==> src/rtl/pwm_fade_sequencer.sv <==
`default_nettype none
// ============================================================================
// Module      : pwm_fade_sequencer
// Description : Ramps the PWM duty toward a requested target. Each move is one
//               programmable step, taken every (interval+1) enabled cycles.
// Revision    : 1.0 - initial release
// ============================================================================
module pwm_fade_sequencer #(
    parameter int DUTY_W = 8,
    parameter int INTV_W = 16
) (
    input  logic              clk,
    input  logic              rst,
    input  logic              cfg_valid,
    output logic              cfg_ready,
    input  logic [DUTY_W-1:0] cfg_target,
    input  logic [DUTY_W-1:0] cfg_step,
    input  logic [INTV_W-1:0] cfg_interval,
    input  logic              enable,
    input  logic              abort,
    output logic [DUTY_W-1:0] duty_out,
    output logic              busy,
    output logic              done
);

    typedef enum logic [1:0] {
        S_IDLE   = 2'd0,
        S_RAMP   = 2'd1,
        S_FINISH = 2'd2
    } state_t;

    state_t            r_state,    w_state_nxt;
    logic [DUTY_W-1:0] r_duty,     w_duty_nxt;
    logic [DUTY_W-1:0] r_target,   w_target_nxt;
    logic [DUTY_W-1:0] r_step,     w_step_nxt;
    logic [INTV_W-1:0] r_interval, w_interval_nxt;
    logic [INTV_W-1:0] r_timer,    w_timer_nxt;
    logic              r_busy,     w_busy_nxt;
    logic              r_done,     w_done_nxt;

    logic              w_up;
    logic [DUTY_W:0]   w_gap;
    logic [DUTY_W-1:0] w_duty_step;

    // Gap is computed one bit wider so a step larger than the remaining
    // distance clamps to the target instead of wrapping.
    assign w_up        = (r_target > r_duty);
    assign w_gap       = w_up ? ({1'b0, r_target} - {1'b0, r_duty})
                              : ({1'b0, r_duty} - {1'b0, r_target});
    assign w_duty_step = (w_gap <= {1'b0, r_step}) ? r_target
                       : (w_up ? (r_duty + r_step) : (r_duty - r_step));

    always_comb begin
        w_state_nxt    = r_state;
        w_duty_nxt     = r_duty;
        w_target_nxt   = r_target;
        w_step_nxt     = r_step;
        w_interval_nxt = r_interval;
        w_timer_nxt    = r_timer;
        w_busy_nxt     = r_busy;
        w_done_nxt     = 1'b0;
        case (r_state)
            S_IDLE: begin
                if (cfg_valid) begin
                    w_target_nxt   = cfg_target;
                    w_step_nxt     = (cfg_step == '0) ? DUTY_W'(1) : cfg_step;
                    w_interval_nxt = cfg_interval;
                    w_timer_nxt    = '0;
                    if (cfg_target == r_duty) begin
                        w_state_nxt = S_FINISH;
                        w_done_nxt  = 1'b1;
                    end else begin
                        w_state_nxt = S_RAMP;
                        w_busy_nxt  = 1'b1;
                    end
                end
            end
            S_RAMP: begin
                if (abort) begin
                    w_state_nxt = S_IDLE;
                    w_busy_nxt  = 1'b0;
                end else if (enable) begin
                    if (r_timer == r_interval) begin
                        w_timer_nxt = '0;
                        w_duty_nxt  = w_duty_step;
                        if (w_duty_step == r_target) begin
                            w_state_nxt = S_FINISH;
                            w_busy_nxt  = 1'b0;
                            w_done_nxt  = 1'b1;
                        end
                    end else begin
                        w_timer_nxt = r_timer + INTV_W'(1);
                    end
                end
            end
            S_FINISH: begin
                w_state_nxt = S_IDLE;
            end
            default: begin
                w_state_nxt = S_IDLE;
            end
        endcase
    end

    always_ff @(posedge clk) begin
        if (rst) begin
            r_state    <= S_IDLE;
            r_duty     <= '0;
            r_target   <= '0;
            r_step     <= '0;
            r_interval <= '0;
            r_timer    <= '0;
            r_busy     <= 1'b0;
            r_done     <= 1'b0;
        end else begin
            r_state    <= w_state_nxt;
            r_duty     <= w_duty_nxt;
            r_target   <= w_target_nxt;
            r_step     <= w_step_nxt;
            r_interval <= w_interval_nxt;
            r_timer    <= w_timer_nxt;
            r_busy     <= w_busy_nxt;
            r_done     <= w_done_nxt;
        end
    end

    assign cfg_ready = (r_state == S_IDLE);
    assign duty_out  = r_duty;
    assign busy      = r_busy;
    assign done      = r_done;

endmodule
`default_nettype wire
==> config.mk <==
export PLATFORM = asap7
export DESIGN_NAME = pwm_fade_sequencer
export DESIGN_NICKNAME = d
export VERILOG_FILES = /design/src/rtl/pwm_fade_sequencer.sv
export SDC_FILE = /design/constraint.sdc
export NUM_CORES = 1
export LEC_CHECK = 0
export ABC_AREA = 1
export BUFFER_PORTS_ARGS = -buffer_cell BUFx2_ASAP7_75t_R
export CORE_ASPECT_RATIO = 1.75
export CORE_MARGIN = 0.75
export CORE_UTILIZATION = 40
export CORNER = TC
export DETAILED_ROUTE_END_ITERATION = 8
export PLACE_DENSITY = 0.69
export SLEW_MARGIN = 5
export SYNTH_ARGS = -nofsm -noshare
export SYNTH_HDL_FRONTEND = slang
export SYNTH_SLANG_ARGS = --single-unit
==> constraint.sdc <==
# times in ps, capacitances in fF
create_clock -name clk -period 750 [get_ports clk]
set_input_delay 75 -clock clk [delete_from_list [all_inputs] [get_ports clk]]
set_output_delay 75 -clock clk [all_outputs]
set_load 3 [all_outputs]
# After elaboration in Yosys (flattened, before gate mapping)
# Cells that the tools add are included.
# totals
reg_bits	60
# classes
add_sub_neg	5
magnitude_cmp	2
eq_ne	11
muxes	30
n_bitwise	1
reduce_logical	8
# op_table
op	n
$mux 16	4
$pmux 16 s2	1
$mux 8	3
$sub 8x8->9	2
$add 16x1->16 const B	1
$eq 16x16->1	1
$eq 8x8->1	2
$mux 1	12
$mux 2	6
$reduce_and 4->1	3
$le 9x8->1	1
$mux 9	1
$ne 3x3->1 const B	3
$add 8x8->8	1
$gt 8x8->1	1
$logic_not 8->1	1
$ne 2x2->1 const B	4
$sub 8x8->8	1
$reduce_and 6->1	1
$pmux 1 s2	2
$pmux 2 s2	1
$eq 2x1->1 const B	1
$logic_not 2->1	1
$reduce_and 2->1	1
2 further kinds	2

# Longest topological paths before layout
# Gate-level depths: netlist of run 1.
# logic_depth
ltp_word	10
mapped_depth	22
ltp_nobuf	19

# Worst setup path before layout of run 1
# Ideal clock, no wire load.
# synth_timing
path_type	register -> register
from	register r_duty[0] (netlist: duty_out[0])
to	register r_duty[7] (netlist: duty_out[7])
arrival_time_ps	527.1
t_required_ps	728.5
path_slack_ps	201.4
path_stages_with_launch	21
n_path_buf	2
cell_sequence	DFFHQNx1 -> BUFx2 -> INVx2 -> NOR2x1 -> FAx1 -> INVx1 -> NOR2x1 -> OAI21x1 -> OAI21x1 -> BUFx2 -> NOR2x1 -> XOR2x2 -> FAx1 -> INVx1 -> FAx1 -> NAND3x1 -> AOI21x1 -> AOI21x1 -> XOR2x2 -> OAI21x1 -> AOI21x1
# synth_between
elab_chain_cells	4
word_cells_on_any_way	9
classes_between	add/sub: 4; order compare: 2; mux: 3
# synth_rtl
item	line	source
from (decl)	33	logic [DUTY_W-1:0] r_duty, w_duty_nxt;
from (signal assigned)	117	r_duty <= w_duty_nxt;
$sub 8x8->9 (tied with other cells)	49	: ({1'b0, r_duty} - {1'b0, r_target});
$mux 9	48	assign w_gap = w_up ? ({1'b0, r_target} - {1'b0, r_duty})
$le 9x8->1	50	assign w_duty_step = (w_gap <= {1'b0, r_step}) ? r_target
$mux 8 *	50	
# Every way passes the cells marked *; elsewhere a longest branch is shown, timed or not.
# A chain may end at the register's enable or synchronous reset.

# Worst setup path after layout of run 1
# layout_timing
from	register r_duty[0] (netlist: duty_out[0])
to	register r_duty[4] (netlist: duty_out[4])
# The elaborated chain is that of the path after synthesis.

==> results of run 1 <==
==> area by class of cell <==
| type | count | share of cell area, % |
|---|---|---|
| multi-input combinational | 442 | 61.4 |
| sequential | 60 | 22.0 |
| tap | 130 | 4.76 |
| timing repair buffer | 49 | 4.52 |
| inverter | 73 | 4.16 |
| clock buffer | 11 | 1.96 |
| clock inverter | 5 | 1.23 |
==> sequential cells by signal, summed over array words and instances (netlist names) <==
name	count
r_target	8
duty_out	8
done	1
r_timer	16
busy	1
r_step	8
r_interval	16
r_state	2
==> per-stage QoR <==
step	cell area [um2]	hold WS [ps]	power [uW]	cells
CTS	79.6	36.8	381	770
floorplan	72.1	66.5	277	604
detailed placement	77.1	63.8	293	754
finish	79.6	38.9	380	770
global route	79.6	34.1	393	770
global placement	77.1	63.8	291	754
==> worst max-delay path, stage by stage, from the launching register on <==
cell,delay [ps]
DFFHQNx1,77
INVx2,29
NOR2x1,27
FAx1,39
INVx1,25
NOR2x1,17
OAI21x1,22
OAI21x1,79
BUFx3,51
NOR2x1,20
INVx1,14
AOI21x1,16
OAI21x1,17
NAND2x1,13
NAND3x1,19
OAI21x1,29
NAND2x2,43
INVx1,37
OR3x1,38
AOI21x1,13
==> synth_stat cells (8+ instances only) <==
master     n
BUFx2     20
NAND2x1   84
OA211x2   17
AND3x1    17
OR3x1     20
AND2x2     8
NAND3x1    9
XNOR2x2    9
DFFHQNx1  60
INVx1     67
AOI21x1   50
OAI21x1   31
NOR2x1    57
OA21x2    38
XOR2x2    51
AO21x1    15
==> cell usage in the layout, fill, tap and decap left out, types with 20 or more instances in the layout <==
master	count
DFFHQNx1	60
OAI21x1	31
OA21x2	38
INVx1	67
AOI21x1	50
NOR2x1	57
OR3x1	20
XOR2x2	51
NAND2x1	84
BUFx2	47
==> kinds of logic after synthesis <==
family          count (synthesis)  share of synthesized area [%]
simple gates                  221                           29.0
compound gates                157                           24.3
buf+inv                       102                           7.98
xor+xnor                       60                           13.3
flops                          60                           24.3
fa+ha+maj                       4                           1.13
==> metal layers <==
metal	part of all wire (%)	global-route usage, %
M6	0	0
M5	4.3	3.16
M2	30	14.2
M3	60	21.0
M4	5.6	1.72
M7	0	0
==> worst paths after layout <==
path	slack [ps]	startpoint	to	cells after the start
max	102	duty_out[0]$_SDFFE_PP0P_	duty_out[4]$_SDFFE_PP0P_	19
min	39	cfg_interval[12]	r_interval[12]$_SDFFE_PP0P_	2
max reg2reg	102	duty_out[0]$_SDFFE_PP0P_	duty_out[4]$_SDFFE_PP0P_	19
min reg2reg	63	busy$_SDFFE_PP0P_	busy$_SDFFE_PP0P_	3
==> power groups by stage <==
stage,Combinational [uW],Sequential (uW),Clock [uW]
3_5_place_dp,175,118,0
5_1_grt,183,115,94.3
6_report,175,114,90.3
3_3_place_gp,173,118,0
4_1_cts,176,114,90.8
2_1_floorplan,161,115,0
==> results.json, run 1 <==
{
  "status": "completed",
  "period_share_pct": 86.3,
  "clock_tree.root_cell": "BUFx4",
  "cts_resized": 0,
  "dieArea_um2": 224,
  "dr.pass1.iters": 4,
  "finalSetupViolations": 0,
  "fmax_ghz": 1.54,
  "pin_count": 48,
  "seq_power_share_pct": 30.1,
  "portBuffers": 47,
  "criticalPathCategory": "reg -> reg",
  "avgSynthCellArea_um2": 0.119,
  "crit_fanout": 15,
  "cts_setup_buffers": 0,
  "slew_headroom_pct": 27.9,
  "place_ws_ps": 109,
  "hp-class": "in -> reg",
  "p_sw_uw": 157,
  "synth.area.top_cells": "DFFHQNx1, XOR2x2, NAND2x1",
  "finalSetupTns_ps": 0,
  "syn_nets": 645,
  "syn_to_final_growth_pct": 10.4,
  "hold_viol": 0,
  "hold_buffers": 0,
  "grt_pass1_vias": 5012,
  "synth-main-ff-cell": "DFFHQNx1",
  "synth_area_um2": 72.1,
  "seq_area_um2": 17.5,
  "n_fill_cell": 922,
  "period_minus_slack_ps": 648,
  "synth-warning-count": 1,
  "rsz0062_at_grt": "no",
  "die_x_um": 11.7,
  "cts_buffer_depth": 2,
  "wirelength_mm": 1.49,
  "dp_hpwl_mm": 1.22,
  "yosys_register_bits": 60,
  "coreArea_um2": 177,
  "gr-total-overflow": 0,
  "detail-route-antenna-nets": 0,
  "m3_wirelength_um": 891,
  "yosysUniqueCellTypes": 33,
  "start_util_pct": 40.7,
  "syn_inst": 604,
  "path_clk_slew_ps": 26,
  "wl_per_cell_um": 1.93,
  "clkPwrFrac_pct": 23.8,
  "drive_gt1_share_pct": 32.2,
  "ir_worst_vdd_v": 0.00150,
  "cp.required_ps": 800,
  "vias": 4934,
  "cts_sinks": 60,
  "synth_top_area_share_pct": 24.3,
  "critPathLaunchType": "register",
  "synth_area_leader_cell": "DFFHQNx1",
  "critPathCaptureType": "register",
  "routedLengthm2_um": 448,
  "cp_data_arrival_time_ps": 697,
  "h-tree-depth": 3,
  "diodes": 0,
  "fin_ws_ps": 102,
  "cts_buffers": 9,
  "grt_max_degree": 51,
  "track_usage_pct": 8.43,
  "rows": 65,
  "grt_pass1_wl_mm": 2.36,
  "m4_length_um": 83,
  "power_density_mw_per_mm2": 4770,
  "pwr-share-comb_pct": 46.1,
  "drv_cap": 0,
  "clk_latency_ps": 65,
  "cts_tree": "done",
  "fp.dieH_um": 19.3,
  "drt_iter0_markers": 78,
  "route.detailed.drc": 0,
  "via_per_inst": 6.41,
  "drv_slew": 0,
  "swShare_pct": 41.4,
  "tightestPinTransition_ps": 231,
  "p_leak_uw": 0.0650,
  "ys_seq_area_share_pct": 24.3,
  "finClkSkew_ps": 4.25,
  "ys_async_sr_fraction_pct": 0,
  "multi_input_area_um2": 48.9,
  "power.internal_uw": 223,
  "gp_congestion": 0.632,
  "final_util_pct": 44.9,
  "nets": 676
}
Note: power is estimated with default switching activity, not from simulation.
==> run 2, diff against run 1 <==
clock period = 725 ps   (was 750 ps; I/O delays follow)
==> results.json, run 2 (same netlist as run 1, synthesis figures left out) <==
{
  "fmax_ghz": 1.61,
  "finClkSkew_ps": 5.04,
  "min_to": "r_interval[14]$_SDFFE_PP0P_",
  "power_density_mw_per_mm2": 4920,
  "cp_num_buf_inv": 6,
  "finalSetupTns_ps": 0,
  "portBuffers": 47,
  "cts_tree": "done",
  "rows": 65,
  "dp_hpwl_mm": 1.23,
  "ir_worst_vdd_v": 0.00189,
  "n_fill_cell": 911,
  "period_share_pct": 85.6,
  "grt_max_degree": 51,
  "critPathLaunchType": "register",
  "rrSetupSlack_ps": 104,
  "grt_pass1_wl_mm": 2.36,
  "gp_congestion": 0.602,
  "syn_to_final_growth_pct": 9.68,
  "most-common-layout-cells": "NAND2x1, INVx1, DFFHQNx1",
  "cts_buffers": 9,
  "hp-class": "in -> reg",
  "wl_per_cell_um": 1.96,
  "cts_sinks": 60,
  "cp_cell_sequence": "INVx2 > NOR2x1 > FAx1 > INVx1 > NOR2x1 > OAI21x1 > OAI21x1 > BUFx3 > NAND2x1 > INVx1 > OAI21x1 > AOI21x1 > INVx1 > NAND2x1 > AOI21x1 > OAI21x1 > NAND2x2 > INVx1 > OR3x1 > AOI21x1",
  "path_clk_slew_ps": 26,
  "mostFrequentLayoutCell": "NAND2x1",
  "cts_buffer_depth": 2,
  "pin_count": 48,
  "tightestPinTransition_ps": 233,
  "dr.pass1.iters": 4,
  "vias": 4958,
  "die_x_um": 11.7,
  "clk_latency_ps": 65,
  "rr_worst_depth": 20,
  "slew_headroom_pct": 27.1,
  "h-tree-depth": 3,
  "r2r-start": "duty_out[0]$_SDFFE_PP0P_",
  "critPathCaptureType": "register",
  "status": "completed",
  "via_per_inst": 6.44,
  "drt_iter0_markers": 66,
  "route.detailed.drc": 0,
  "hold_viol": 0,
  "reg.largest.list": "r_interval (16), r_timer (16)",
  "cts_setup_buffers": 0,
  "cp_slowest_cell": "DFFHQNx1",
  "hold_depth": 2,
  "cp.required_ps": 775,
  "gr-total-overflow": 0,
  "diodes": 0,
  "crit_start": "duty_out[0]$_SDFFE_PP0P_",
  "cp_data_arrival_time_ps": 671,
  "r2r-end": "duty_out[4]$_SDFFE_PP0P_",
  "totalPowerFinal_uw": 389,
  "dieArea_um2": 224,
  "drv_cap": 0,
  "fp.dieH_um": 19.3,
  "nets": 676,
  "cp_slowest_stage_delay_ps": 79,
  "start_util_pct": 40.7,
  "rsz0062_at_grt": "no",
  "track_usage_pct": 8.53,
  "detail-route-antenna-nets": 0,
  "period_minus_slack_ps": 621,
  "criticalPathCategory": "reg -> reg",
  "drive_gt1_share_pct": 32.2,
  "wirelength_mm": 1.51,
  "cts_resized": 0,
  "grt_pass1_vias": 4981,
  "hp-start": "cfg_interval[14]",
  "clock_tree.root_cell": "BUFx4",
  "p_leak_uw": 0.0648,
  "cpLargestDelayFamily": "simple AND/OR/NAND/NOR gates",
  "hold_buffers": 0,
  "coreArea_um2": 177,
  "finalSetupViolations": 0,
  "crit_fanout": 21,
  "drv_slew": 0
}
==> run 2: cell count changes in the layout (fill, tap and decap cells not counted), sizes merged <==
cell / change
CKINVDC: -2
INV: +2
==> run 2: metrics by stage <==
step	worst slack (ps)	utilization (%)	area (um2)	hold WS, ps	std cells
2_1_floorplan	176	-	72.1	66.5	604
3_3_place_gp	127	43.5	77.1	63.6	754
3_5_place_dp	111	43.5	77.1	63.0	754
4_1_cts	108	44.6	79.1	34.4	770
5_1_grt	79.2	44.6	79.1	32.2	770
6_report	104	44.6	79.1	36.5	770
==> run 2: report_power, final <==
part	internal, uW	switching (uW)
clock network	45.6	43.8
logic	75.2	107
registers	108	9.78
total	229	160
==> run 2: worst max-delay path by stage <==
stage                                          end  cells after the start
after CTS                 duty_out[4]$_SDFFE_PP0P_                     20
after floorplan           duty_out[7]$_SDFFE_PP0P_                     20
final                     duty_out[4]$_SDFFE_PP0P_                     20
after detailed placement  duty_out[4]$_SDFFE_PP0P_                     20
after global placement    duty_out[4]$_SDFFE_PP0P_                     20
after global routing      duty_out[4]$_SDFFE_PP0P_                     20
==> run 2: cell type report <==
type | count | area (um2) | area share [%]
repair buffers | 49 | 3.60 | 4.55
flip-flops and latches | 60 | 17.5 | 22.1
clock buffers | 11 | 1.56 | 1.97
multi-input cells | 442 | 48.9 | 61.8
inverters | 73 | 3.31 | 4.18
clock inverters | 5 | 0.481 | 0.608
well taps | 130 | 3.79 | 4.79
==> run 2: worst reg2reg max path, delay by kind of cell (launching register included) <==
family / cells / stage delay [ps]
adder cells (fa/ha/maj): 1 / 31
buffers and inverters: 6 / 174
AND/OR/NAND/NOR: 6 / 182
AO/OA/AOI/OAI: 7 / 141
flip-flops: 1 / 79
==> run 2: layer usage <==
| layer | up-vias | wire length (um) | global-route usage [%] |
|---|---|---|---|
| M7 | - | 0 | 0 |
| M6 | 0 | 0 | 0 |
| M5 | 0 | 54 | 3.32 |
| M4 | 48 | 66 | 1.90 |
| M3 | 171 | 927 | 21.5 |
| M2 | 2717 | 460 | 13.8 |
| M1 | 2022 | - | - |
==> run 3, diff against run 2 <==
BUFFER_PORTS_ARGS = default   (was -buffer_cell BUFx2_ASAP7_75t_R)
DONT_BUFFER_PORTS = 1   (was default)
PLACE_DENSITY = 0.67   (was 0.69)
==> results.json, run 3 (same netlist as run 1, synthesis figures left out) <==
{
  "grt_max_degree": 51,
  "cts_resized": 0,
  "detail-route-antenna-nets": 0,
  "cts_buffer_depth": 2,
  "hp-start": "rst",
  "dp.cells": 707,
  "h-tree-depth": 3,
  "final_util_pct": 42.9,
  "cts_tree": "done",
  "clk_latency_ps": 65,
  "finalSetupViolations": 0,
  "period_share_pct": 85.1,
  "crit_fanout": 21,
  "dp_hpwl_mm": 1.21,
  "fmax_ghz": 1.62,
  "critPathLaunchType": "register",
  "diodes": 0,
  "drv_cap": 0,
  "dr.pass1.iters": 4,
  "grt_pass1_vias": 4755,
  "power_density_mw_per_mm2": 5090,
  "swShare_pct": 40.1,
  "p_sw_uw": 155,
  "cts_setup_buffers": 0,
  "clkPwrFrac_pct": 23.9,
  "rsz0062_at_grt": "no",
  "via_per_inst": 6.40,
  "fp.dieH_um": 19.3,
  "crit_start": "duty_out[0]$_SDFFE_PP0P_",
  "most-common-layout-cells": "NAND2x1, INVx1, DFFHQNx1",
  "wl_per_cell_um": 2.06,
  "tightestPinTransition_ps": 229,
  "portBuffers": 0,
  "gp_congestion": 0.611,
  "cp.required_ps": 777,
  "period_minus_slack_ps": 617,
  "dieArea_um2": 224,
  "ir_worst_vdd_v": 0.00159,
  "drv_slew": 0,
  "rrSetupSlack_ps": 108,
  "finClkSkew_ps": 4.41,
  "route.detailed.drc": 0,
  "hold_buffers": 1,
  "cts_buffers": 9,
  "syn_to_final_growth_pct": 5.44,
  "pin_count": 48,
  "p_leak_uw": 0.0614,
  "gr-total-overflow": 0,
  "hp-class": "in -> reg",
  "instances_no_fill": 727,
  "hold_viol": 0,
  "power.internal_uw": 232,
  "cts_sinks": 60,
  "track_usage_pct": 8.48,
  "die_x_um": 11.7,
  "status": "completed",
  "critPathCaptureType": "register",
  "criticalPathCategory": "reg -> reg",
  "drive_gt1_share_pct": 27.3,
  "nets": 633,
  "start_util_pct": 40.7,
  "wirelength_mm": 1.50,
  "slew_headroom_pct": 28.6,
  "cp_data_arrival_time_ps": 669,
  "m3_wirelength_um": 912,
  "routedLengthm2_um": 441,
  "seq_power_share_pct": 30.5,
  "mostFrequentLayoutCell": "NAND2x1",
  "m4_length_um": 90,
  "path_clk_slew_ps": 24,
  "coreArea_um2": 177,
  "pwr-share-comb_pct": 45.6,
  "whs_ps": 13.1,
  "r2r-start": "duty_out[0]$_SDFFE_PP0P_",
  "finalSetupTns_ps": 0,
  "clock_tree.root_cell": "BUFx4",
  "reg.largest.list": "r_interval (16), r_timer (16)",
  "grt_pass1_wl_mm": 2.35,
  "drt_iter0_markers": 56,
  "rows": 65,
  "vias": 4653
}
-- run 3: path summary, 6_finish.rpt --
kind / to / depth (start not counted)
worst max-delay path: duty_out[4]$_SDFFE_PP0P_ / 20
worst min-delay path: duty_out[3]$_SDFFE_PP0P_ / 2
worst max register to register: duty_out[4]$_SDFFE_PP0P_ / 20
worst min register to register: duty_out[3]$_SDFFE_PP0P_ / 2
-- run 3: worst max-delay path: stages, from the launching register on --
cell and delay (ps):
DFFHQNx1 78, INVx2 33, NOR2x1 29, FAx1 31, INVx1 25, NOR2x1 17, OAI21x1 29, OAI21x1 15
BUFx3 45, NAND2x1 38, INVx1 22, OAI21x1 19, AOI21x1 18, INVx1 13, NAND2x1 11, AOI21x1 14
OAI21x1 28, NAND2x2 44, INVx1 37, OR3x1 38, AOI21x1 13
-- run 3: final cells by class --
| class | instances | area [um2] |
|---|---|---|
| fill | 908 | 101 |
| timing repair buffer | 6 | 0.467 |
| sequential | 60 | 17.5 |
| multi-input combinational | 442 | 48.9 |
| inverter | 73 | 3.31 |
| clock buffer | 13 | 1.84 |
| tap | 130 | 3.79 |
| clock inverter | 3 | 0.277 |
-- run 3: power by group through the flow --
stage | registers (uW) | logic [uW] | clock network, uW
5_1_grt | 119 | 185 | 97.4
4_1_cts | 118 | 176 | 93.5
3_3_place_gp | 122 | 173 | 0
6_report | 118 | 177 | 92.3
3_5_place_dp | 122 | 175 | 0
2_1_floorplan | 119 | 167 | 0
-- run 3: metal layers --
layer  part of all wire (%)  up-vias  track usage (%)
M7                        0        -                0
M6                        0        0                0
M5                      3.7        0             2.88
M4                      6.0       39             2.88
M3                       61      134             21.0
M2                       29     2544             13.6
M1                        -     1936                -
-- run 3: metrics by stage --
step	area (um2)	total power, uW	setup slack (ps)
floorplan	72.1	286	176
global placement	73.7	296	124
detailed placement	73.7	297	108
CTS	75.8	388	110
global route	76.1	402	78.6
finish	76.1	387	108
